The PDK used here is IHP SG13G2 with a modified .lib file: the timing, capacitance and power values were changed, while the .lef, .gds and wire RC files are unchanged. All results below are for the modified .lib, and differ from what the original PDK gives.

--- src/rtl/alu_acc_pkg.sv ---
`default_nettype none
// ============================================================================
//  Module      : alu_acc_pkg
//  Description : Shared opcode and state encodings for the accumulator stage
//                and anything that drives it.
//  Contents    : OP_* opcode constants (3 bits), state_t FSM encoding.
//  Revision    : 1.0 - initial release
// ============================================================================
package alu_acc_pkg;

  localparam logic [2:0] OP_LOAD = 3'b000;
  localparam logic [2:0] OP_ADD  = 3'b001;
  localparam logic [2:0] OP_SUB  = 3'b010;
  localparam logic [2:0] OP_AND  = 3'b011;
  localparam logic [2:0] OP_OR   = 3'b100;
  localparam logic [2:0] OP_XOR  = 3'b101;
  localparam logic [2:0] OP_MUL  = 3'b110;
  localparam logic [2:0] OP_CLR  = 3'b111;

  typedef enum logic [1:0] {
    ST_IDLE = 2'd0,
    ST_MUL  = 2'd1,
    ST_RESP = 2'd2
  } state_t;

endpackage
`default_nettype wire

--- src/rtl/seq_mul_nbit.sv ---
`default_nettype none
// ============================================================================
//  Module      : seq_mul_nbit
//  Description : Unsigned N x N shift-add multiplier, one multiplier bit per
//                clock, LSB first.
//  Ports       : clk, rst_n  - clock / async active-low reset
//                start       - latch a, b and begin (ignored handshake-wise;
//                              the parent only asserts it when idle)
//                a, b        - multiplicand, multiplier (N bits)
//                busy        - multiply in progress
//                done        - high during the cycle whose closing edge
//                              processes the last multiplier bit
//                product     - 2N-bit product including the bit processed on
//                              the current edge; final when done is high
//  Revision    : 1.0 - initial release
// ============================================================================
module seq_mul_nbit #(
  parameter int N = 8
) (
  input  logic           clk,
  input  logic           rst_n,
  input  logic           start,
  input  logic [N-1:0]   a,
  input  logic [N-1:0]   b,
  output logic           busy,
  output logic           done,
  output logic [2*N-1:0] product
);

  localparam int CNT_W = (N > 1) ? $clog2(N) : 1;

  logic             r_busy;
  logic [CNT_W-1:0] r_cnt;
  logic [2*N-1:0]   r_mcand;
  logic [N-1:0]     r_mplier;
  logic [2*N-1:0]   r_prod;

  logic [2*N-1:0]   w_partial;
  logic [2*N-1:0]   w_prod_next;

  assign w_partial   = r_mplier[0] ? r_mcand : '0;
  assign w_prod_next = r_prod + w_partial;

  always_ff @(posedge clk or negedge rst_n) begin
    if (!rst_n) begin
      r_busy   <= 1'b0;
      r_cnt    <= '0;
      r_mcand  <= '0;
      r_mplier <= '0;
      r_prod   <= '0;
    end else if (start) begin
      r_busy   <= 1'b1;
      r_cnt    <= CNT_W'(N - 1);
      r_mcand  <= {{N{1'b0}}, a};
      r_mplier <= b;
      r_prod   <= '0;
    end else if (r_busy) begin
      r_prod   <= w_prod_next;
      r_mcand  <= r_mcand << 1;
      r_mplier <= r_mplier >> 1;
      if (r_cnt == '0) begin
        r_busy <= 1'b0;
      end else begin
        r_cnt <= r_cnt - 1'b1;
      end
    end
  end

  assign busy    = r_busy;
  // Combinational so the parent can capture the result on the same edge that
  // consumes the last multiplier bit (no extra cycle of latency).
  assign done    = r_busy && (r_cnt == '0);
  assign product = w_prod_next;

endmodule
`default_nettype wire

--- src/rtl/alu_acc_stage.sv ---
`default_nettype none
// ============================================================================
//  Module      : alu_acc_stage
//  Description : Registered accumulator stage. Applies one opcode per
//                accepted transaction against an N-bit accumulator; MUL runs
//                on a sequential shift-add multiplier. Results and flags are
//                offered over a valid/ready handshake.
//  Ports       : clk, rst_n            - clock / async active-low reset
//                in_valid, in_ready    - input handshake (in_ready = IDLE)
//                operand, op           - operand and 3-bit opcode
//                out_valid, out_ready  - output handshake
//                acc                   - registered accumulator
//                zero, carry, overflow - registered result flags
//  Revision    : 1.0 - initial release
// ============================================================================
module alu_acc_stage
  import alu_acc_pkg::*;
#(
  parameter int N = 8
) (
  input  logic         clk,
  input  logic         rst_n,
  input  logic         in_valid,
  output logic         in_ready,
  input  logic [N-1:0] operand,
  input  logic [2:0]   op,
  output logic         out_valid,
  input  logic         out_ready,
  output logic [N-1:0] acc,
  output logic         zero,
  output logic         carry,
  output logic         overflow
);

  state_t         r_state;
  state_t         w_state_next;

  logic [N-1:0]   r_acc;
  logic           r_zero;
  logic           r_carry;
  logic           r_overflow;
  logic           r_out_valid;

  logic           w_accept;
  logic           w_mul_start;
  logic           w_complete;
  logic [N-1:0]   w_acc_next;
  logic           w_carry_next;
  logic           w_overflow_next;

  logic [N:0]     w_sum;
  logic [N:0]     w_diff;

  logic           w_mul_busy;
  logic           w_mul_done;
  logic [2*N-1:0] w_mul_product;

  assign w_accept    = in_valid && (r_state == ST_IDLE);
  assign w_mul_start = w_accept && (op == OP_MUL);

  seq_mul_nbit #(
    .N (N)
  ) u_mul (
    .clk     (clk),
    .rst_n   (rst_n),
    .start   (w_mul_start),
    .a       (r_acc),
    .b       (operand),
    .busy    (w_mul_busy),
    .done    (w_mul_done),
    .product (w_mul_product)
  );

  // --------------------------------------------------------------------------
  // FSM
  // --------------------------------------------------------------------------
  always_ff @(posedge clk or negedge rst_n) begin
    if (!rst_n) begin
      r_state <= ST_IDLE;
    end else begin
      r_state <= w_state_next;
    end
  end

  always_comb begin
    w_state_next = r_state;
    w_complete   = 1'b0;
    case (r_state)
      ST_IDLE: begin
        if (w_accept) begin
          if (op == OP_MUL) begin
            w_state_next = ST_MUL;
          end else begin
            w_state_next = ST_RESP;
            w_complete   = 1'b1;
          end
        end
      end
      ST_MUL: begin
        if (w_mul_done) begin
          w_state_next = ST_RESP;
          w_complete   = 1'b1;
        end else if (!w_mul_busy) begin
          // Multiplier lost its job without finishing; recover to idle.
          w_state_next = ST_IDLE;
        end
      end
      ST_RESP: begin
        if (out_ready) begin
          w_state_next = ST_IDLE;
        end
      end
      default: begin
        w_state_next = ST_IDLE;
      end
    endcase
  end

  // --------------------------------------------------------------------------
  // Datapath: result and flags for whichever op completes this edge
  // --------------------------------------------------------------------------
  assign w_sum  = {1'b0, r_acc} + {1'b0, operand};
  assign w_diff = {1'b0, r_acc} - {1'b0, operand};

  always_comb begin
    w_acc_next      = r_acc;
    w_carry_next    = 1'b0;
    w_overflow_next = 1'b0;
    if (r_state == ST_MUL) begin
      w_acc_next   = w_mul_product[N-1:0];
      w_carry_next = |w_mul_product[2*N-1:N];
    end else begin
      case (op)
        OP_LOAD: w_acc_next = operand;
        OP_ADD: begin
          w_acc_next      = w_sum[N-1:0];
          w_carry_next    = w_sum[N];
          w_overflow_next = (r_acc[N-1] == operand[N-1]) &&
                            (w_sum[N-1] != r_acc[N-1]);
        end
        OP_SUB: begin
          w_acc_next      = w_diff[N-1:0];
          // Top bit of the widened difference is the unsigned borrow.
          w_carry_next    = w_diff[N];
          w_overflow_next = (r_acc[N-1] != operand[N-1]) &&
                            (w_diff[N-1] != r_acc[N-1]);
        end
        OP_AND:  w_acc_next = r_acc & operand;
        OP_OR:   w_acc_next = r_acc | operand;
        OP_XOR:  w_acc_next = r_acc ^ operand;
        OP_CLR:  w_acc_next = '0;
        default: w_acc_next = r_acc;
      endcase
    end
  end

  always_ff @(posedge clk or negedge rst_n) begin
    if (!rst_n) begin
      r_acc       <= '0;
      r_zero      <= 1'b0;
      r_carry     <= 1'b0;
      r_overflow  <= 1'b0;
      r_out_valid <= 1'b0;
    end else begin
      r_out_valid <= (w_state_next == ST_RESP);
      if (w_complete) begin
        r_acc      <= w_acc_next;
        r_zero     <= (w_acc_next == '0);
        r_carry    <= w_carry_next;
        r_overflow <= w_overflow_next;
      end
    end
  end

  assign in_ready  = (r_state == ST_IDLE);
  assign out_valid = r_out_valid;
  assign acc       = r_acc;
  assign zero      = r_zero;
  assign carry     = r_carry;
  assign overflow  = r_overflow;

endmodule
`default_nettype wire

--- config.mk ---
export PLATFORM = ihp-sg13g2
export DESIGN_NAME = alu_acc_stage
export DESIGN_NICKNAME = d
export VERILOG_FILES = /design/src/rtl/alu_acc_pkg.sv /design/src/rtl/seq_mul_nbit.sv /design/src/rtl/alu_acc_stage.sv
export SDC_FILE = /design/constraint.sdc
export NUM_CORES = 1
export LEC_CHECK = 0
export BUFFER_PORTS_ARGS = -buffer_cell sg13g2_buf_2
export CAP_MARGIN = 20
export CORE_MARGIN = 35
export CORE_UTILIZATION = 55
export DETAILED_ROUTE_END_ITERATION = 6
export LIB_FILES = /design/modified/sg13g2_stdcell_typ_1p20V_25C.lib
export PLACE_DENSITY_LB_ADDON = 0.3
export SYNTH_ARGS = -nofsm -noshare
export SYNTH_HDL_FRONTEND = slang
export SYNTH_SLANG_ARGS = --single-unit
--- constraint.sdc ---
create_clock -name clk -period 2.05 [get_ports clk]
set_clock_uncertainty 0.15 [all_clocks]
set_input_delay 0.205 -clock clk [delete_from_list [all_inputs] [get_ports clk]]
set_output_delay 0.205 -clock clk [all_outputs]
set_load 0.05 [all_outputs]
--- ihp-sg13g2_excerpts/config.mk ---
# Some lines of ihp-sg13g2/config.mk
# A value set with ?= is a default, which the design's own settings replace.
export DONT_USE_CELLS += \
sg13g2_lgcp_1 \
sg13g2_sighold \
sg13g2_slgcp_1 \
sg13g2_dfrbp_2
export IO_PLACER_V ?= Metal2
export IO_PLACER_H ?= Metal3
export MIN_ROUTING_LAYER    ?= Metal2
export MAX_ROUTING_LAYER    ?= Metal5
--- ihp-sg13g2_excerpts/tech.lef ---
# Some lines of ihp-sg13g2/lef/sg13g2_tech.lef
LAYER Metal2
  TYPE ROUTING ;
  DIRECTION VERTICAL ;
  PITCH 0.48 ;
  WIDTH 0.20 ;
END Metal2
LAYER Metal3
  TYPE ROUTING ;
  DIRECTION HORIZONTAL ;
  PITCH 0.42 ;
  WIDTH 0.20 ;
END Metal3
LAYER Metal4
  TYPE ROUTING ;
  DIRECTION VERTICAL ;
  PITCH 0.48 ;
  WIDTH 0.20 ;
END Metal4
LAYER Metal5
  TYPE ROUTING ;
  DIRECTION HORIZONTAL ;
  PITCH 0.42 ;
  WIDTH 0.20 ;
END Metal5
# Some lines of ihp-sg13g2/lef/sg13g2_stdcell.lef
SITE CoreSite
  CLASS CORE ;
  SIZE 0.48 BY 3.78 ;
END CoreSite
--- ihp-sg13g2_excerpts/setRC.tcl ---
# Some lines of ihp-sg13g2/setRC.tcl
# kohm/um and pF/um, for estimates until the routed wires are extracted.
set_layer_rc -layer Metal2 -resistance 2.53519E-03 -capacitance 1.69121E-04
set_layer_rc -layer Metal3 -resistance 1.54329E-03 -capacitance 1.82832E-04
set_layer_rc -layer Metal4 -resistance 6.31424E-04 -capacitance 1.66454E-04
set_layer_rc -layer Metal5 -resistance 6.84051E-04 -capacitance 8.57431E-05
set_wire_rc -signal -resistance 2.07259E-03 -capacitance 1.73072E-04
set_wire_rc -clock -resistance 2.48603E-03 -capacitance 1.44812E-04
--- ihp-sg13g2_excerpts/modified/cells.lib ---
/* modified .lib: these are not the original PDK's values */
/* Excerpt of the modified library that the flow read. It holds, for a selection of cell families,
   the type with the most instances after synthesis (run 1). It also covers part of the worst setup
   path after synthesis (run 1). Some of that path's arcs have their delay table, with only the
   index points near the path's slews and loads. Where several tables fit an arc's edges, the
   slowest sets its delay; tables that set no delay on this path are left out. The other tables are
   samples, cut to their first index points. Everything else is left out. */
/* /design/modified/sg13g2_stdcell_typ_1p20V_25C.lib (modified) */
library (sg13g2_stdcell_typ_1p20V_25C) {
  delay_model : table_lookup;
  capacitive_load_unit (1,pf);
  leakage_power_unit : "1pW";
  time_unit : "1ns";
  voltage_unit : "1V";
  input_threshold_pct_fall : 50;
  input_threshold_pct_rise : 50;
  nom_voltage : 1.2;
  output_threshold_pct_fall : 50;
  output_threshold_pct_rise : 50;
  slew_lower_threshold_pct_fall : 20;
  slew_lower_threshold_pct_rise : 20;
  slew_upper_threshold_pct_fall : 80;
  slew_upper_threshold_pct_rise : 80;
  power_lut_template (POWER_7x7ds1) {
    variable_1 : input_transition_time;
    variable_2 : total_output_net_capacitance;
  }
  lu_table_template (TIMING_DELAY_7x7ds1) {
    variable_1 : input_net_transition;
    variable_2 : total_output_net_capacitance;
  }
  power_lut_template (passive_POWER_7x1ds1) {
    variable_1 : input_transition_time;
  }
  cell (sg13g2_a21o_1) {
    area : 12.7008;
    pin (X) {
      direction : "output";
      function : "((A1*A2)+B1)";
      timing () {
        related_pin : "A1";
        timing_sense : positive_unate;
        timing_type : combinational;
        when : "!B1";
        cell_fall (TIMING_DELAY_7x7ds1) {
          index_1 ("0.0186, 0.0966");
          index_2 ("0.001, 0.0234");
          values ( \
            "0.0625813, 0.105856", \
            "0.0829015, 0.126636" \
          );
        }
      }
    }
    pin (A1) {
      direction : "input";
      capacitance : 0.002473;
      rise_capacitance : 0.00246608;
      fall_capacitance : 0.00247992;
    }
    pin (A2) {
      direction : "input";
      capacitance : 0.00255468;
      rise_capacitance : 0.00259476;
      fall_capacitance : 0.00251458;
    }
    pin (B1) {
      direction : "input";
      capacitance : 0.00239478;
      rise_capacitance : 0.00245332;
      fall_capacitance : 0.00233625;
    }
  }
  cell (sg13g2_a21oi_1) {
    area : 9.072;
    cell_leakage_power : 67.5414;
    pin (Y) {
      direction : "output";
      function : "!((A1*A2)+B1)";
    }
    pin (A1) {
      direction : "input";
      capacitance : 0.00274267;
      rise_capacitance : 0.00271719;
      fall_capacitance : 0.00276815;
    }
    pin (A2) {
      direction : "input";
      capacitance : 0.00277504;
      rise_capacitance : 0.0028172;
      fall_capacitance : 0.00273288;
    }
    pin (B1) {
      direction : "input";
      capacitance : 0.00261924;
      rise_capacitance : 0.00268341;
      fall_capacitance : 0.00255509;
    }
  }
  cell (sg13g2_and2_1) {
    area : 9.072;
    cell_leakage_power : 165.132;
    pin (X) {
      direction : "output";
      function : "(A*B)";
    }
    pin (A) {
      direction : "input";
      capacitance : 0.00231373;
      rise_capacitance : 0.00231538;
      fall_capacitance : 0.00231207;
    }
    pin (B) {
      direction : "input";
      capacitance : 0.00230787;
      rise_capacitance : 0.00235644;
      fall_capacitance : 0.00225929;
    }
  }
  cell (sg13g2_and4_2) {
    area : 16.3296;
    pin (X) {
      direction : "output";
      function : "(A*B*C*D)";
      timing () {
        related_pin : "B";
        timing_sense : positive_unate;
        timing_type : combinational;
        cell_rise (TIMING_DELAY_7x7ds1) {
          index_1 ("0.0186, 0.0966, 0.174");
          index_2 ("0.001, 0.0468");
          values ( \
            "0.130912, 0.214502", \
            "0.156891, 0.240426", \
            "0.178968, 0.263449" \
          );
        }
      }
    }
    pin (A) {
      direction : "input";
      capacitance : 0.00216004;
      rise_capacitance : 0.0021521;
      fall_capacitance : 0.00216798;
    }
    pin (B) {
      direction : "input";
      capacitance : 0.00226825;
      rise_capacitance : 0.00230387;
      fall_capacitance : 0.00223264;
    }
    pin (C) {
      direction : "input";
      capacitance : 0.00226625;
      rise_capacitance : 0.0023103;
      fall_capacitance : 0.00222221;
    }
    pin (D) {
      direction : "input";
      capacitance : 0.00227236;
      rise_capacitance : 0.00232497;
      fall_capacitance : 0.00221975;
    }
  }
  cell (sg13g2_buf_1) {
    area : 7.2576;
    cell_leakage_power : 73.9124;
    pin (X) {
      direction : "output";
      function : "A";
    }
    pin (A) {
      direction : "input";
      capacitance : 0.00215022;
      rise_capacitance : 0.00217809;
      fall_capacitance : 0.00212235;
    }
  }
  cell (sg13g2_buf_8) {
    area : 23.5872;
    pin (X) {
      direction : "output";
      function : "A";
      timing () {
        related_pin : "A";
        timing_sense : positive_unate;
        timing_type : combinational;
        cell_fall (TIMING_DELAY_7x7ds1) {
          index_1 ("0.0186, 0.0966");
          index_2 ("0.001, 0.1872");
          values ( \
            "0.0397157, 0.0810079", \
            "0.0631247, 0.105179" \
          );
        }
      }
    }
    pin (A) {
      direction : "input";
      capacitance : 0.00813749;
      rise_capacitance : 0.00827341;
      fall_capacitance : 0.00800158;
    }
  }
  cell (sg13g2_dfrbpq_1) {
    area : 48.9888;
    cell_leakage_power : 316.52;
    pin (Q) {
      direction : "output";
      function : "IQ";
      timing () {
        related_pin : "CLK";
        timing_sense : non_unate;
        timing_type : rising_edge;
        cell_fall (TIMING_DELAY_7x7ds1) {
          index_1 ("0.0186, 0.0966, 0.174");
          index_2 ("0.001, 0.0234");
          values ( \
            "0.126514, 0.171477", \
            "0.157353, 0.202419", \
            "0.178085, 0.223128" \
          );
        }
      }
    }
    pin (CLK) {
      direction : "input";
      capacitance : 0.00210496;
      rise_capacitance : 0.00225671;
      fall_capacitance : 0.00192791;
      internal_power () {
        rise_power (passive_POWER_7x1ds1) {
          index_1 ("0.0186, 0.0966");
          values ( \
            "0.00817463, 0.00788877" \
          );
        }
      }
    }
    pin (D) {
      direction : "input";
      capacitance : 0.00107891;
      rise_capacitance : 0.00107124;
      fall_capacitance : 0.00108659;
    }
    pin (RESET_B) {
      direction : "input";
      capacitance : 0.00386586;
      rise_capacitance : 0.00387341;
      fall_capacitance : 0.00385957;
    }
    ff (IQ,IQN) {
      clear : "RESET_B'";
      clocked_on : "CLK";
      next_state : "D";
    }
  }
  cell (sg13g2_inv_1) {
    area : 5.4432;
    cell_leakage_power : 37.1719;
    pin (Y) {
      direction : "output";
      function : "!(A)";
      timing () {
        related_pin : "A";
        timing_sense : negative_unate;
        timing_type : combinational;
        cell_rise (TIMING_DELAY_7x7ds1) {
          index_1 ("0.0186, 0.0966, 0.174");
          index_2 ("0.001, 0.0234");
          values ( \
            "0.0119275, 0.0492402", \
            "0.0231034, 0.0738798", \
            "0.0286864, 0.0933974" \
          );
        }
      }
    }
    pin (A) {
      direction : "input";
      capacitance : 0.00295347;
      rise_capacitance : 0.00300678;
      fall_capacitance : 0.00290018;
    }
  }
  cell (sg13g2_mux2_1) {
    area : 18.144;
    cell_leakage_power : 157.657;
    pin (X) {
      direction : "output";
      function : "(!S*A0)+(S*A1)";
      timing () {
        related_pin : "A0";
        timing_sense : positive_unate;
        timing_type : combinational;
        cell_rise (TIMING_DELAY_7x7ds1) {
          index_1 ("0.0186, 0.0966");
          index_2 ("0.001, 0.0234");
          values ( \
            "0.055989, 0.106037", \
            "0.081157, 0.13144" \
          );
        }
      }
    }
    pin (A0) {
      direction : "input";
      capacitance : 0.00289177;
      rise_capacitance : 0.00293593;
      fall_capacitance : 0.0028476;
    }
    pin (A1) {
      direction : "input";
      capacitance : 0.00299999;
      rise_capacitance : 0.00304398;
      fall_capacitance : 0.00295601;
    }
    pin (S) {
      direction : "input";
      capacitance : 0.00525232;
      rise_capacitance : 0.00530045;
      fall_capacitance : 0.00520419;
    }
  }
  cell (sg13g2_nand2_1) {
    area : 7.2576;
    cell_leakage_power : 55.247;
    pin (Y) {
      direction : "output";
      function : "!(A*B)";
      timing () {
        related_pin : "A";
        timing_sense : negative_unate;
        timing_type : combinational;
        cell_rise (TIMING_DELAY_7x7ds1) {
          index_1 ("0.0186, 0.0966");
          index_2 ("0.001, 0.0234, 0.039");
          values ( \
            "0.0199918, 0.0764371, 0.114484", \
            "0.0384609, 0.113971, 0.153376" \
          );
        }
      }
    }
    pin (A) {
      direction : "input";
      capacitance : 0.00225103;
      rise_capacitance : 0.00228356;
      fall_capacitance : 0.00221849;
    }
    pin (B) {
      direction : "input";
      capacitance : 0.00232293;
      rise_capacitance : 0.0024149;
      fall_capacitance : 0.00223096;
    }
  }
  cell (sg13g2_nor2_1) {
    area : 7.2576;
    cell_leakage_power : 51.4126;
    pin (Y) {
      direction : "output";
      function : "!(A+B)";
    }
    pin (A) {
      direction : "input";
      capacitance : 0.00297987;
      rise_capacitance : 0.00295194;
      fall_capacitance : 0.0030078;
    }
    pin (B) {
      direction : "input";
      capacitance : 0.00286068;
      rise_capacitance : 0.00293291;
      fall_capacitance : 0.00278843;
    }
  }
  cell (sg13g2_nor4_2) {
    area : 21.7728;
    pin (Y) {
      direction : "output";
      function : "!(A+B+C+D)";
      timing () {
        related_pin : "A";
        timing_sense : negative_unate;
        timing_type : combinational;
        cell_fall (TIMING_DELAY_7x7ds1) {
          index_1 ("0.0186, 0.0966, 0.174, 0.3294");
          index_2 ("0.001, 0.0468");
          values ( \
            "0.0151991, 0.0463002", \
            "0.0337642, 0.0725868", \
            "0.0451404, 0.0933658", \
            "0.0610385, 0.125228" \
          );
        }
      }
    }
    pin (A) {
      direction : "input";
      capacitance : 0.0056437;
      rise_capacitance : 0.0055785;
      fall_capacitance : 0.00570889;
    }
    pin (B) {
      direction : "input";
      capacitance : 0.00560282;
      rise_capacitance : 0.00558581;
      fall_capacitance : 0.00561981;
    }
    pin (C) {
      direction : "input";
      capacitance : 0.00555862;
      rise_capacitance : 0.00558615;
      fall_capacitance : 0.00553109;
    }
    pin (D) {
      direction : "input";
      capacitance : 0.00542329;
      rise_capacitance : 0.00560431;
      fall_capacitance : 0.00524227;
    }
  }
  cell (sg13g2_o21ai_1) {
    area : 9.072;
    cell_leakage_power : 140.57;
    pin (Y) {
      direction : "output";
      function : "!((A1+A2)*B1)";
      timing () {
        related_pin : "A1";
        timing_sense : negative_unate;
        timing_type : combinational;
        cell_rise (TIMING_DELAY_7x7ds1) {
          index_1 ("0.0186, 0.0966");
          index_2 ("0.001, 0.0234");
          values ( \
            "0.0588205, 0.196792", \
            "0.0839065, 0.225308" \
          );
        }
      }
      internal_power () {
        related_pin : "B1";
        rise_power (POWER_7x7ds1) {
          index_1 ("0.0186, 0.0966");
          index_2 ("0.001, 0.0234, 0.039");
          values ( \
            "0.00144996, 0.00188966, 0.00188313", \
            "0.00131865, 0.00168758, 0.00172094" \
          );
        }
      }
    }
    pin (A1) {
      direction : "input";
      capacitance : 0.00269724;
      rise_capacitance : 0.00277134;
      fall_capacitance : 0.00262314;
    }
    pin (A2) {
      direction : "input";
      capacitance : 0.00267248;
      rise_capacitance : 0.00282203;
      fall_capacitance : 0.00252293;
    }
    pin (B1) {
      direction : "input";
      capacitance : 0.0025677;
      rise_capacitance : 0.0026397;
      fall_capacitance : 0.00249571;
    }
  }
  cell (sg13g2_or2_1) {
    area : 9.072;
    cell_leakage_power : 125.236;
    pin (X) {
      direction : "output";
      function : "(A+B)";
    }
    pin (A) {
      direction : "input";
      capacitance : 0.00237;
      rise_capacitance : 0.00236093;
      fall_capacitance : 0.00237906;
    }
    pin (B) {
      direction : "input";
      capacitance : 0.00220524;
      rise_capacitance : 0.002255;
      fall_capacitance : 0.00215546;
    }
  }
  cell (sg13g2_or3_1) {
    area : 12.7008;
    pin (X) {
      direction : "output";
      function : "(A+B+C)";
      timing () {
        related_pin : "A";
        timing_sense : positive_unate;
        timing_type : combinational;
        cell_fall (TIMING_DELAY_7x7ds1) {
          index_1 ("0.0186, 0.0966");
          index_2 ("0.001, 0.0234, 0.039");
          values ( \
            "0.0904162, 0.141378, 0.167132", \
            "0.108782, 0.159849, 0.185845" \
          );
        }
      }
    }
    pin (A) {
      direction : "input";
      capacitance : 0.00249046;
      rise_capacitance : 0.00250062;
      fall_capacitance : 0.00248031;
    }
    pin (B) {
      direction : "input";
      capacitance : 0.00242652;
      rise_capacitance : 0.0024618;
      fall_capacitance : 0.00239124;
    }
    pin (C) {
      direction : "input";
      capacitance : 0.00230696;
      rise_capacitance : 0.00239941;
      fall_capacitance : 0.00221451;
    }
  }
  cell (sg13g2_xnor2_1) {
    area : 14.5152;
    cell_leakage_power : 185.029;
    pin (Y) {
      direction : "output";
      function : "!(A^B)";
      internal_power () {
        related_pin : "B";
        rise_power (POWER_7x7ds1) {
          index_1 ("0.0186, 0.0966");
          index_2 ("0.001, 0.0234");
          values ( \
            "0.00763647, 0.00760474", \
            "0.00731277, 0.00746412" \
          );
        }
      }
    }
    pin (A) {
      direction : "input";
      capacitance : 0.00573423;
      rise_capacitance : 0.00576808;
      fall_capacitance : 0.00570037;
    }
    pin (B) {
      direction : "input";
      capacitance : 0.00519008;
      rise_capacitance : 0.0052118;
      fall_capacitance : 0.00516835;
    }
  }
  cell (sg13g2_xor2_1) {
    area : 14.5152;
    pin (X) {
      direction : "output";
      function : "(A^B)";
      timing () {
        related_pin : "B";
        timing_sense : positive_unate;
        timing_type : combinational;
        when : "!A";
        cell_rise (TIMING_DELAY_7x7ds1) {
          index_1 ("0.0186, 0.0966");
          index_2 ("0.001, 0.0234");
          values ( \
            "0.076356, 0.207414", \
            "0.1083, 0.241573" \
          );
        }
      }
    }
    pin (A) {
      direction : "input";
      capacitance : 0.00586018;
      rise_capacitance : 0.00592992;
      fall_capacitance : 0.00579042;
    }
    pin (B) {
      direction : "input";
      capacitance : 0.00523832;
      rise_capacitance : 0.00532111;
      fall_capacitance : 0.00515554;
    }
  }
}
# results with the modified .lib
### Cells and area after synthesis (run 1), for the excerpt's cell types

Instances and area
* o21ai_1: number 88, area of all instances 798.3 µm²
* nand2_1: number 80, area of all instances 580.6 µm²
* nor2_1: number 74, area of all instances 537.1 µm²
* buf_1: number 60, area of all instances 435.5 µm²
* a21oi_1: number 58, area of all instances 526.2 µm²
* dfrbpq_1: number 57, area of all instances 2792.4 µm²
* xnor2_1: number 41, area of all instances 595.1 µm²
* inv_1: number 36, area of all instances 196.0 µm²
* mux2_1: number 14, area of all instances 254.0 µm²
* xor2_1: number 13, area of all instances 188.7 µm²
* and2_1: number 13, area of all instances 117.9 µm²
* a21o_1: number 9, area of all instances 114.3 µm²
* or2_1: number 9, area of all instances 81.6 µm²
* or3_1: number 6, area of all instances 76.2 µm²
* buf_8: number 1, area of all instances 23.6 µm²
* nor4_2: number 1, area of all instances 21.8 µm²
* and4_2: number 1, area of all instances 16.3 µm²
* types not in the excerpt (13): number 129, area of all instances 1405.6 µm²
* all cells: number 690, area of all instances 8761.2 µm²

### Slew, load and delay along the worst setup path after synthesis (run 1)

No wires, ideal clock.

* path type: register -> register
* clock arrival at the launching flip-flop: 0.0000 ns

Arc by arc
* dfrbpq_1: timing arc CLK->Q, edges rise->fall, input transition 0.0000 ns, fanout 1, load 0.0080 pF, cell delay 0.1332 ns, arrival at the output 0.1332 ns
* buf_8: timing arc A->X, edges fall->fall, input transition 0.0284 ns, fanout 7, load 0.0158 pF, cell delay 0.0459 ns, arrival at the output 0.1791 ns
* a21o_1: timing arc A1->X, edges fall->fall, input transition 0.0138 ns, fanout 2, load 0.0052 pF, cell delay 0.0694 ns, arrival at the output 0.2486 ns
* a221oi_1: timing arc B2->Y, edges fall->rise, input transition 0.0232 ns, fanout 4, load 0.0142 pF, cell delay 0.1545 ns, arrival at the output 0.4031 ns
* nor4_2: timing arc A->Y, edges rise->fall, input transition 0.1664 ns, fanout 4, load 0.0105 pF, cell delay 0.0538 ns, arrival at the output 0.4569 ns
* o21ai_1: timing arc A1->Y, edges fall->rise, input transition 0.0355 ns, fanout 4, load 0.0112 pF, cell delay 0.1275 ns, arrival at the output 0.5844 ns
* a221oi_1: timing arc A2->Y, edges rise->fall, input transition 0.1312 ns, fanout 2, load 0.0055 pF, cell delay 0.0820 ns, arrival at the output 0.6665 ns
* or3_1: timing arc A->X, edges fall->fall, input transition 0.0612 ns, fanout 1, load 0.0034 pF, cell delay 0.1058 ns, arrival at the output 0.7723 ns
* buf_4: timing arc A->X, edges fall->fall, input transition 0.0242 ns, fanout 8, load 0.0244 pF, cell delay 0.0513 ns, arrival at the output 0.8236 ns
* a221oi_1: timing arc B2->Y, edges fall->rise, input transition 0.0212 ns, fanout 2, load 0.0052 pF, cell delay 0.0993 ns, arrival at the output 0.9229 ns
* or4_1: timing arc C->X, edges rise->rise, input transition 0.0917 ns, fanout 1, load 0.0023 pF, cell delay 0.0709 ns, arrival at the output 0.9938 ns
* and4_2: timing arc B->X, edges rise->rise, input transition 0.0165 ns, fanout 3, load 0.0105 pF, cell delay 0.1476 ns, arrival at the output 1.1414 ns
* xor2_1: timing arc B->X, edges rise->rise, input transition 0.0477 ns, fanout 1, load 0.0026 pF, cell delay 0.0980 ns, arrival at the output 1.2394 ns
* a221oi_1: timing arc B1->Y, edges rise->fall, input transition 0.0532 ns, fanout 1, load 0.0011 pF, cell delay 0.0408 ns, arrival at the output 1.2802 ns

* arrival time: 1.2802 ns
* data required time: 1.7979 ns
* slack: 0.5177 ns

# results with the modified .lib
==> results.txt, run 1 <==
Global Route Usage Sum -> 6.167%
final non-filler cell total -> 742
Sw Share -> 39.78%
n_diodes -> 0
Total Wirelength -> 17810 um
leading area contributor after synthesis -> dfrbpq_1
Final GP Congestion -> 0.5106
status -> finished with violations
CTS tree -> done
Residual DRC -> 0
Via Count -> 4961
pins over their fanout limit -> 1
final net count -> 752
Max-Slew Margin vs Limit -> 89.96%
postcts setup bufs -> 0
Post-Syn Area -> 0.008762 mm^2
DR iter-0 viols -> 323
total grt overflow -> 0
DP HPWL -> 13900 um
Tap Count -> 0
die width -> 196.2 um
pre-CTS setup slack -> 0.2875 ns
chip height -> 196.2 um
clock power share -> 16.8%
Clock Tree Root -> buf_4
CP required -> 1.99 ns
final hold vios -> 0
First-pass DRT Iterations -> 5
CTS clk-pin slew, worst paths -> 0.02 ns
synth warn -> 1
Comb pwr share -> 42.6%
Clock H-tree levels -> 4
via count of the first global-routing pass -> 4766
FMAX -> 554.8 MHz
count leader, synth -> o21ai_1
Max Cap Viol -> 0
Starting Density -> 57.60%
sequential fraction of the synthesis area -> 31.87%
Post-Syn Instances -> 690
Site Rows -> 32
Commonest cells post-synth -> o21ai_1, nand2_1, nor2_1
routed len/inst -> 24.00 um
CORE AREA -> 0.01521 mm^2
Num Clock Sinks -> 57
setup ws final -> 0.2475 ns
# IOs -> 28
Netlist cell types -> 30
number of buffers created by CTS -> 17
sequential share of power -> 40.5%
top cells by area in the synthesized netlist -> dfrbpq_1, o21ai_1, xnor2_1, nand2_1, nor2_1
Hold WC Path Type -> input port to flip-flop
initial antenna violation count -> 0
WS Path Type -> flip-flop to flip-flop
startpoint types -> flip-flop
Mapped Nets -> 705
Final TNS setup -> 0 ns
Slew Viols, Final -> 0
flops & latches, synth -> 57
P per Cell Area -> 498.7 mW/mm^2
Final Critical Period -> 1.803 ns
Critical Path End Type -> flip-flop
RSZ-0062 raised after global routing -> false
Inst Count DP -> 715
post-route ant nets -> 0
Metal3 usage -> 9.602%
Area growth syn-to-layout -> 7.973%
GR Util Metal2 -> 15.65%
worst-skew pair later-pin latency -> 0.19 ns
die area -> 0.03850 mm^2
first-pass GRT wire length -> 29040 um
GR peak layer -> Metal2
Synth top area share -> 31.87%
via/cell ratio -> 6.686
syn_area_per_cell -> 12.70 um^2
maximum VDD drop -> 7.370 mV
Final Cycle Share -> 87.93%
Net Sw Power -> 1.877 mW
Top FF cell, synth -> dfrbpq_1
CTS Buffer Depth -> 2
Port Buffers -> 27
layout cell share with drive strength beyond 1 -> 6.199%
largest net degree at the start of global routing -> 17
Internal Power -> 2.841 mW
Leakage Power -> 327.1 nW
Slew @ Worst Pin -> 0.2517 ns
final setup fails -> 0
Final Power -> 4.718 mW
GRT Metal4 Usage -> 0%
worst-path fanout max -> 8
violated checks -> fanout limit
WP data arrival -> 1.74 ns
-- flip-flops by register name (all words and copies together) (netlist names) --
signal	cells
out_valid	1
carry	1
overflow	1
u_mul.r_cnt	3
acc	8
u_mul.busy	1
u_mul.r_prod	16
u_mul.r_mplier	8
zero	1
u_mul.r_mcand	16
r_state	1
-- layout make-up --
class                           instances  area (um^2)
Fill cell                             855         5752
Inverter                               36        196.0
Multi-Input combinational cell        535         5300
Timing Repair Buffer                   90        729.4
Sequential cell                        57         2792
Clock buffer                           24        442.7
-- layout by cell type, fill, tap and decap left out, types with 15 or more instances in the layout --
| master | netlist | routed |
|---|---|---|
| nor3_1 | 18 | 18 |
| inv_1 | 36 | 36 |
| nand3_1 | 25 | 25 |
| buf_2 | 0 | 27 |
| a21oi_1 | 58 | 58 |
| nor2_1 | 74 | 74 |
| xnor2_1 | 41 | 41 |
| o21ai_1 | 88 | 88 |
| buf_8 | 1 | 16 |
| buf_1 | 60 | 67 |
| dfrbpq_1 | 57 | 57 |
| a221oi_1 | 18 | 18 |
| nand2_1 | 80 | 80 |
| nor2b_1 | 15 | 15 |
-- per-stage QoR --
step	util (%)	instance area (um^2)	hold WS, ns
2_1_floorplan	-	8762	0.06409
3_3_place_gp	58.96	8969	0.06771
3_5_place_dp	58.96	8969	0.07396
4_1_cts	62.19	9460	0.0004866
5_1_grt	62.19	9460	0.0008527
6_report	62.19	9460	0.01290
-- worst max-delay path, cell delays in order (launching register included) --
cell and delay (ns):
dfrbpq_1 0.18, a21o_1 0.10, a221oi_1 0.19, nor4_2 0.07, o21ai_1 0.18, a221oi_1 0.10, or3_1 0.18, o21ai_1 0.13
or3_1 0.07, and4_2 0.17, xor2_1 0.12, a221oi_1 0.05
-- cell families after synthesis --
| group | synth area share, % |
|---|---|
| AND/OR/NAND/NOR | 27.50 |
| buffers and inverters | 7.642 |
| AO/OA/AOI/OAI | 21.14 |
| multiplexers | 2.899 |
| XOR/XNOR | 8.946 |
| flip-flops | 31.87 |
-- power groups by stage --
stage	Combinational [mW]	Sequential (mW)	Clock, mW
after floorplan	1.50	1.87	0
after detailed placement	1.98	1.91	0
after global placement	1.92	1.89	0
after global routing	2.24	1.96	0.857
after CTS	2.00	1.91	0.809
final	2.01	1.91	0.794
-- routing by layer --
metal / up-vias / wire, um
Metal5: - / 0
Metal4: 0 / 840
Metal3: 178 / 7859
Metal2: 2270 / 9110
Metal1: 2513 / -
-- path summary, 6_finish.rpt --
check / slack [ns] / startpoint / endpoint / cells past startpoint
max in group asynchronous: 1.35 / rst_n / u_mul.r_prod[1]$_DFFE_PN0P_ / 4
worst min-delay path: 0.01 / operand[4] / u_mul.r_mplier[4]$_DFFE_PN0P_ / 3
worst max register to register: 0.25 / u_mul.r_prod[0]$_DFFE_PN0P_ / carry$_DFFE_PN0P_ / 11
min in group asynchronous: 0.02 / rst_n / carry$_DFFE_PN0P_ / 1
worst max-delay path: 0.25 / u_mul.r_prod[0]$_DFFE_PN0P_ / carry$_DFFE_PN0P_ / 11
worst min register to register: 0.08 / carry$_DFFE_PN0P_ / carry$_DFFE_PN0P_ / 2
-- what timing repair did --
item                                   4_1_cts  5_1_grt
endpoints found under the hold margin        3        0
hold buffers                                 3        0
resized for setup                            0        0
(Power assumes the default switching activity.)
==> run 2: changes to the inputs <==
Settings changed: CELL_PAD_IN_SITES_DETAIL_PLACEMENT set to 1, CELL_PAD_IN_SITES_GLOBAL_PLACEMENT set to 1, CORE_UTILIZATION 55 to 48.
# results with the modified .lib
==> run 2 against run 1 <==
Compared with the run above: the flow still finishes with violations (fanout limit); utilization decreased by 9.1 points; sequential power about the same; non-clock buffer count increased by 2; global-route usage increased by 0.53 points; die area increased by 9.3%; total power increased by 2.0%; highest routed layer is now Metal5; first-iteration DRC count decreased by 2.8%; sequential share of layout area about the same; critical path depth unchanged.
==> results.txt, run 2 (synthesis results as in run 1) <==
status -> finished with violations
Final Core Density -> 53.10% (-9.1 points)
CORE AREA -> 0.01784 mm^2 (+17%)
FMAX -> 557.6 MHz (+0.51%)
maximum VDD drop -> 3.401 mV (-54%)
first-pass GRT wire length -> 33870 um (+17%)
Site Rows -> 35 (+9.4%)
via count of the first global-routing pass -> 5023 (+5.4%)
startpoint types -> flip-flop
reg-to-reg critical path startpoint -> u_mul.r_prod[0]$_DFFE_PN0P_
Num Clock Sinks -> 57 (unchanged)
CP Buf/Inv Count -> 0 (unchanged)
worst-path fanout max -> 8 (unchanged)
largest net degree at the start of global routing -> 17 (unchanged)
DP HPWL -> 16540 um (+19%)
Top Registers -> u_mul.r_mcand x16, u_mul.r_prod x16
First-pass DRT Iterations -> 4 (-1)
die width -> 205.1 um (+4.5%)
Final Cycle Share -> 87.48% (-0.44 points)
CP required -> 1.99 ns (about the same)
via/cell ratio -> 6.718 (+0.47%)
Starting Density -> 49.10% (-8.5 points)
CTS clk-pin slew, worst paths -> 0.02 ns (about the same)
Global Route Usage Sum -> 6.702% (+0.53 points)
WS Path Type -> flip-flop to flip-flop
post-route ant nets -> 0 (unchanged)
worst-skew pair later-pin latency -> 0.19 ns (about the same)
setup ws final -> 0.2566 ns (+0.009107 ns)
pins over their fanout limit -> 1 (unchanged)
Final Power -> 4.812 mW (+2.0%)
Total Wirelength -> 20820 um (+17%)
final setup fails -> 0 (unchanged)
PostCTS Resize Cnt -> 0 (unchanged)
Final TNS setup -> 0 ns (unchanged)
most common cell after layout, fill and taps aside -> o21ai_1
Leakage Power -> 401.7 nW (+23%)
number of buffers created by CTS -> 17 (unchanged)
DR iter-0 viols -> 314 (-2.8%)
cell family with most CP delay -> compound AO/OA/AOI/OAI gates
die area -> 0.04207 mm^2 (+9.3%)
Worst Min Path Start -> operand[4]
worst hold slack -> 0.01579 ns (+0.002895 ns)
layout cell share with drive strength beyond 1 -> 6.183% (-0.017 points)
Slew Viols, Final -> 0 (unchanged)
Tap Count -> 0 (unchanged)
cell at the slowest stage of the critical path -> a221oi_1
Final GP Congestion -> 0.5034 (-1.4%)
fillcell total -> 1316 (+54%)
Worst R2R End -> carry$_DFFE_PN0P_
CTS Buffer Depth -> 2 (unchanged)
Placement Cell Area -> 0.008983 mm^2 (+0.16%)
Max Cap Viol -> 0 (unchanged)
final non-filler cell total -> 744 (+0.27%)
Register Area -> 0.002792 mm^2 (unchanged)
violated checks -> fanout limit
CTS tree -> done
Hold WC Path Type -> input port to flip-flop
# IOs -> 28 (unchanged)
Hold Path Depth -> 3 (unchanged)
Critical Path End Type -> flip-flop
Max-Slew Margin vs Limit -> 89.53% (-0.43 points)
Inst Count DP -> 717 (+0.28%)
initial antenna violation count -> 0 (unchanged)
P per Cell Area -> 507.9 mW/mm^2 (+1.8%)
n_diodes -> 0 (unchanged)
Worst path max stage delay -> 0.19 ns (about the same)
Via Count -> 4998 (+0.75%)
Clock H-tree levels -> 4 (unchanged)
Port Buffers -> 27 (unchanged)
Clock Tree Root -> buf_4
Residual DRC -> 0 (unchanged)
hold path endpoint -> u_mul.r_mplier[4]$_DFFE_PN0P_
total grt overflow -> 0 (unchanged)
Slew @ Worst Pin -> 0.2625 ns (+0.01080 ns)
most frequent cells in the layout -> o21ai_1, nand2_1, nor2_1, buf_1, a21oi_1
area of the multi-input gates -> 0.005300 mm^2 (unchanged)
final instance area -> 0.009475 mm^2 (+0.15%)
Area growth syn-to-layout -> 8.138%
critical path, cell by cell -> a21o_1 -> a221oi_1 -> nor4_2 -> o21ai_1 -> a221oi_1 -> or3_1 -> o21ai_1 -> or3_1 -> and4_2 -> xor2_1 -> a221oi_1
routed len/inst -> 27.98 um (+17%)
chip height -> 205.1 um (+4.5%)
final hold vios -> 0 (unchanged)
pre-CTS setup slack -> 0.2856 ns (-0.001860 ns)
r2r setup slk -> 0.26 ns (about the same)
WP data arrival -> 1.73 ns (about the same)
final net count -> 754 (+0.27%)
R2R cell count -> 11 (unchanged)
RSZ-0062 raised after global routing -> false
CP most frequent cell -> a221oi_1
Final Critical Period -> 1.793 ns (-0.009107 ns)
==> run 2: cell type report <==
class                      count  share of cell area, %
clock buffer                  24                  4.673
inverter                      36                  2.068
multi-input combinational    535                  55.94
sequential                    57                  29.47
timing repair buffer          92                  7.851
==> run 2: where the power goes <==
group,switching (mW),internal (mW)
Combinational,1.33,0.770
Clock,0.307,0.489
Sequential,0.332,1.58
Total,1.97,2.84
==> run 2: worst register-to-register path: stages, from the launching register on <==
cell	delay (ns)
dfrbpq_1	0.17
a21o_1	0.10
a221oi_1	0.19
nor4_2	0.07
o21ai_1	0.18
a221oi_1	0.10
or3_1	0.17
o21ai_1	0.14
or3_1	0.08
and4_2	0.17
xor2_1	0.11
a221oi_1	0.05
==> run 2: timing repair <==
item / 4_1_cts / 5_1_grt
setup buffers: 0 / 0
hold buffers: 3 / 0
endpoints found under the hold margin: 3 / 0
==> run 2: worst max-delay path by stage <==
| stage | slack [ns] | depth (start not counted) | startpoint | endpoint |
|---|---|---|---|---|
| after floorplan | 0.52 | 13 | u_mul.r_mcand[0]$_DFFE_PN0P_ | carry$_DFFE_PN0P_ |
| after global placement | 0.40 | 11 | u_mul.r_prod[0]$_DFFE_PN0P_ | carry$_DFFE_PN0P_ |
| after detailed placement | 0.29 | 11 | u_mul.r_prod[0]$_DFFE_PN0P_ | carry$_DFFE_PN0P_ |
| after CTS | 0.27 | 11 | u_mul.r_prod[0]$_DFFE_PN0P_ | carry$_DFFE_PN0P_ |
| after global routing | 0.14 | 11 | u_mul.r_prod[0]$_DFFE_PN0P_ | carry$_DFFE_PN0P_ |
| final | 0.26 | 11 | u_mul.r_prod[0]$_DFFE_PN0P_ | carry$_DFFE_PN0P_ |
==> run 2: per-layer routing <==
layer	routed length, um	GRT usage, %
Metal2	12030	18.70
Metal3	8182	9.122
Metal4	596	0.01031
Metal5	10	0
==> run 3: changes to the inputs <==
Settings changed: ABC_AREA set to 1, CORE_UTILIZATION 48 to 47.
# results with the modified .lib
==> run 3 against run 2 <==
Compared with the run above: the run still ends with fanout limit unresolved; largest power group is now sequential cells; highest routed layer is now Metal4; die area shrank 9.5%; fmax increased by 29%; register-to-register slack improved by 0.40 ns; critical endpoint unchanged; global-route usage is 0.68 points lower; synthesized cell count shrank 16%; combinational power down 22%; routed wire length is 18% lower; sequential share of layout area rose by 5.0 points.
==> results.txt, run 3 <==
final net count -> 653 (-13%)
WL Metal2 -> 8940 um (-26%)
CP required -> 2.00 ns (about the same)
most common cell after layout, fill and taps aside -> inv_1
Leakage Power -> 325.2 nW (-19%)
Final Critical Period -> 1.393 ns (-0.4005 ns)
Final TNS setup -> 0 ns (unchanged)
worst-path fanout max -> 8 (unchanged)
routed len/inst -> 26.40 um (-5.6%)
pins over their fanout limit -> 1 (unchanged)
Residual DRC -> 0 (unchanged)
CTS Buffer Depth -> 2 (unchanged)
total grt overflow -> 0 (unchanged)
Max Cap Viol -> 0 (unchanged)
chip height -> 195.2 um (-4.8%)
Top Registers -> u_mul.r_mcand x16, u_mul.r_prod x16
CORE AREA -> 0.01510 mm^2 (-15%)
syn_area_per_cell -> 12.72 um^2 (+0.14%)
Max-Slew Margin vs Limit -> 86.30% (-3.2 points)
First-pass DRT Iterations -> 4 (unchanged)
Detail Route Metal3 WL -> 7603 um (-7.1%)
top cells by area in the synthesized netlist -> dfrbpq_1, inv_1, nor2_1, a22oi_1, a21oi_1
Hold WC Path Type -> input port to flip-flop
CTS tree -> done
n_diodes -> 0 (unchanged)
Post-Syn Instances -> 579 (-16%)
most frequent cells in the layout -> inv_1, nor2_1, dfrbpq_1, a22oi_1, a21oi_1
Top FF cell, synth -> dfrbpq_1
Synth top area share -> 37.93% (+6.1 points)
Global Route Usage Sum -> 6.026% (-0.68 points)
P per Cell Area -> 521.8 mW/mm^2 (+2.7%)
Slew @ Worst Pin -> 0.3435 ns (+0.08102 ns)
synth warn -> 1 (unchanged)
WS Path Type -> flip-flop to flip-flop
DR WL Metal4 -> 431 um (-28%)
final setup fails -> 0 (unchanged)
maximum VDD drop -> 7.589 mV (+120%)
area of the multi-input gates -> 0.003649 mm^2 (-31%)
Port Buffers -> 27 (unchanged)
Clock Tree Root -> buf_4
Final Core Density -> 53.70% (+0.61 points)
Tap Count -> 0 (unchanged)
Num Clock Sinks -> 57 (unchanged)
worst-skew pair later-pin latency -> 0.19 ns (about the same)
fillcell total -> 1128 (-14%)
Final Cycle Share -> 67.95% (-20 points)
Register Area -> 0.002792 mm^2 (unchanged)
Clock H-tree levels -> 4 (unchanged)
final hold vios -> 0 (unchanged)
sequential fraction of the synthesis area -> 37.93% (+6.1 points)
Site Rows -> 32 (-8.6%)
initial antenna violation count -> 0 (unchanged)
Slew Viols, Final -> 0 (unchanged)
# IOs -> 28 (unchanged)
Via Count -> 3957 (-21%)
number of buffers created by CTS -> 17 (unchanged)
violated checks -> fanout limit
status -> finished with violations
DR iter-0 viols -> 209 (-33%)
count leader, synth -> inv_1
Area growth syn-to-layout -> 10.10%
first-pass GRT wire length -> 27800 um (-18%)
Netlist cell types -> 31 (+3.3%)
FMAX -> 717.9 MHz (+29%)
PostCTS Resize Cnt -> 0 (unchanged)
flops & latches, synth -> 57 (unchanged)
via/cell ratio -> 6.154 (-8.4%)
Commonest cells post-synth -> inv_1, nor2_1, dfrbpq_1
leading area contributor after synthesis -> dfrbpq_1
startpoint types -> flip-flop
Final GP Congestion -> 0.4951 (-1.6%)
Starting Density -> 48.77% (-0.33 points)
layout cell share with drive strength beyond 1 -> 16.80% (+11 points)
Mapped Nets -> 594 (-16%)
largest net degree at the start of global routing -> 17 (unchanged)
CTS clk-pin slew, worst paths -> 0.02 ns (about the same)
Total Wirelength -> 16980 um (-18%)
Post-Syn Area -> 0.007363 mm^2 (-16%)
Critical Path End Type -> flip-flop
die area -> 0.03809 mm^2 (-9.5%)
WP data arrival -> 1.34 ns (-0.39 ns)
via count of the first global-routing pass -> 4320 (-14%)
DP HPWL -> 13740 um (-17%)
die width -> 195.2 um (-4.8%)
RSZ-0062 raised after global routing -> false
post-route ant nets -> 0 (unchanged)
-- run 3: final timing paths --
| check | from | to | slack (ns) | cells after the start |
|---|---|---|---|---|
| hold reg to reg | u_mul.r_mplier[5]$_DFFE_PN0P_ | u_mul.r_mplier[5]$_DFFE_PN0P_ | 0.08 | 2 |
| setup reg to reg | u_mul.r_mplier[0]$_DFFE_PN0P_ | carry$_DFFE_PN0P_ | 0.66 | 22 |
| hold / removal | operand[6] | u_mul.r_mplier[6]$_DFFE_PN0P_ | 0.03 | 3 |
| min in group asynchronous | rst_n | u_mul.r_cnt[1]$_DFFE_PN0P_ | 0.23 | 2 |
| max in group asynchronous | rst_n | u_mul.r_mplier[4]$_DFFE_PN0P_ | 1.07 | 6 |
| setup / recovery | u_mul.r_mplier[0]$_DFFE_PN0P_ | carry$_DFFE_PN0P_ | 0.66 | 22 |
-- run 3: worst max-delay path, cell delays in order (launching register included) --
cell	delay [ns]
dfrbpq_1	0.23
buf_1	0.13
buf_1	0.11
and3_1	0.14
nor2_1	0.04
nand2_1	0.04
nor3_2	0.03
nor2_2	0.03
nor2b_2	0.02
nor2_2	0.03
nor3_2	0.02
nor2_2	0.03
nor2_2	0.02
nor2b_1	0.05
nor2_1	0.03
nor2b_1	0.05
nor2_2	0.03
nor2_2	0.03
inv_2	0.01
nor2_2	0.03
nor2b_2	0.02
nor2b_2	0.03
inv_2	0.01
-- run 3: routing by layer --
metal / vias up / share of wire, % / GRT usage, %
Metal1: 2048 / - / -
Metal2: 1832 / 53 / 14.72
Metal4: 0 / 2.5 / 0
Metal5: - / 0 / 0
Metal3: 77 / 45 / 9.874
-- run 3: layout make-up --
class | count | area share [%]
clock buffers | 24 | 5.461
inverters | 129 | 8.885
repair buffers | 60 | 6.200
flip-flops and latches | 57 | 34.44
multi-input cells | 373 | 45.01
-- run 3: cell families (layout without fill, tap and decap cells) --
kind of cell           Yosys count  in the layout  share of synthesized area [%]
AND/OR/NAND/NOR                236            236                          29.48
buffers and inverters          149            213                          12.52
AO/OA/AOI/OAI                  122            122                          16.96
flip-flops                      57             57                          37.93
XOR/XNOR                        12             12                          2.366
multiplexers                     3              3                         0.7395
-- run 3: report_power, final --
part           total [mW]  switching (mW)  internal (mW)
Sequential           1.79           0.237           1.55
Clock               0.803           0.313          0.489
Combinational        1.64            1.10          0.538
-- run 3: timing repair --
item                                   4_1_cts  5_1_grt
endpoints found under the hold margin        3        0
hold buffers                                 2        0
setup buffers                                0        0
-- run 3: metrics by stage --
stage                     power [mW]  setup WS [ns]  std cells  hold slack (ns)  area, um^2
after floorplan                2.940         0.8334        579          0.06147        7363
after global placement         3.331         0.7082        617          0.07493        7631
after detailed placement       3.410         0.6540        617          0.07928        7631
after CTS                      4.242         0.6454        643          0.01973        8107
after global routing           4.528         0.5197        643          0.01880        8107
final                          4.230         0.6571        643          0.02560        8107
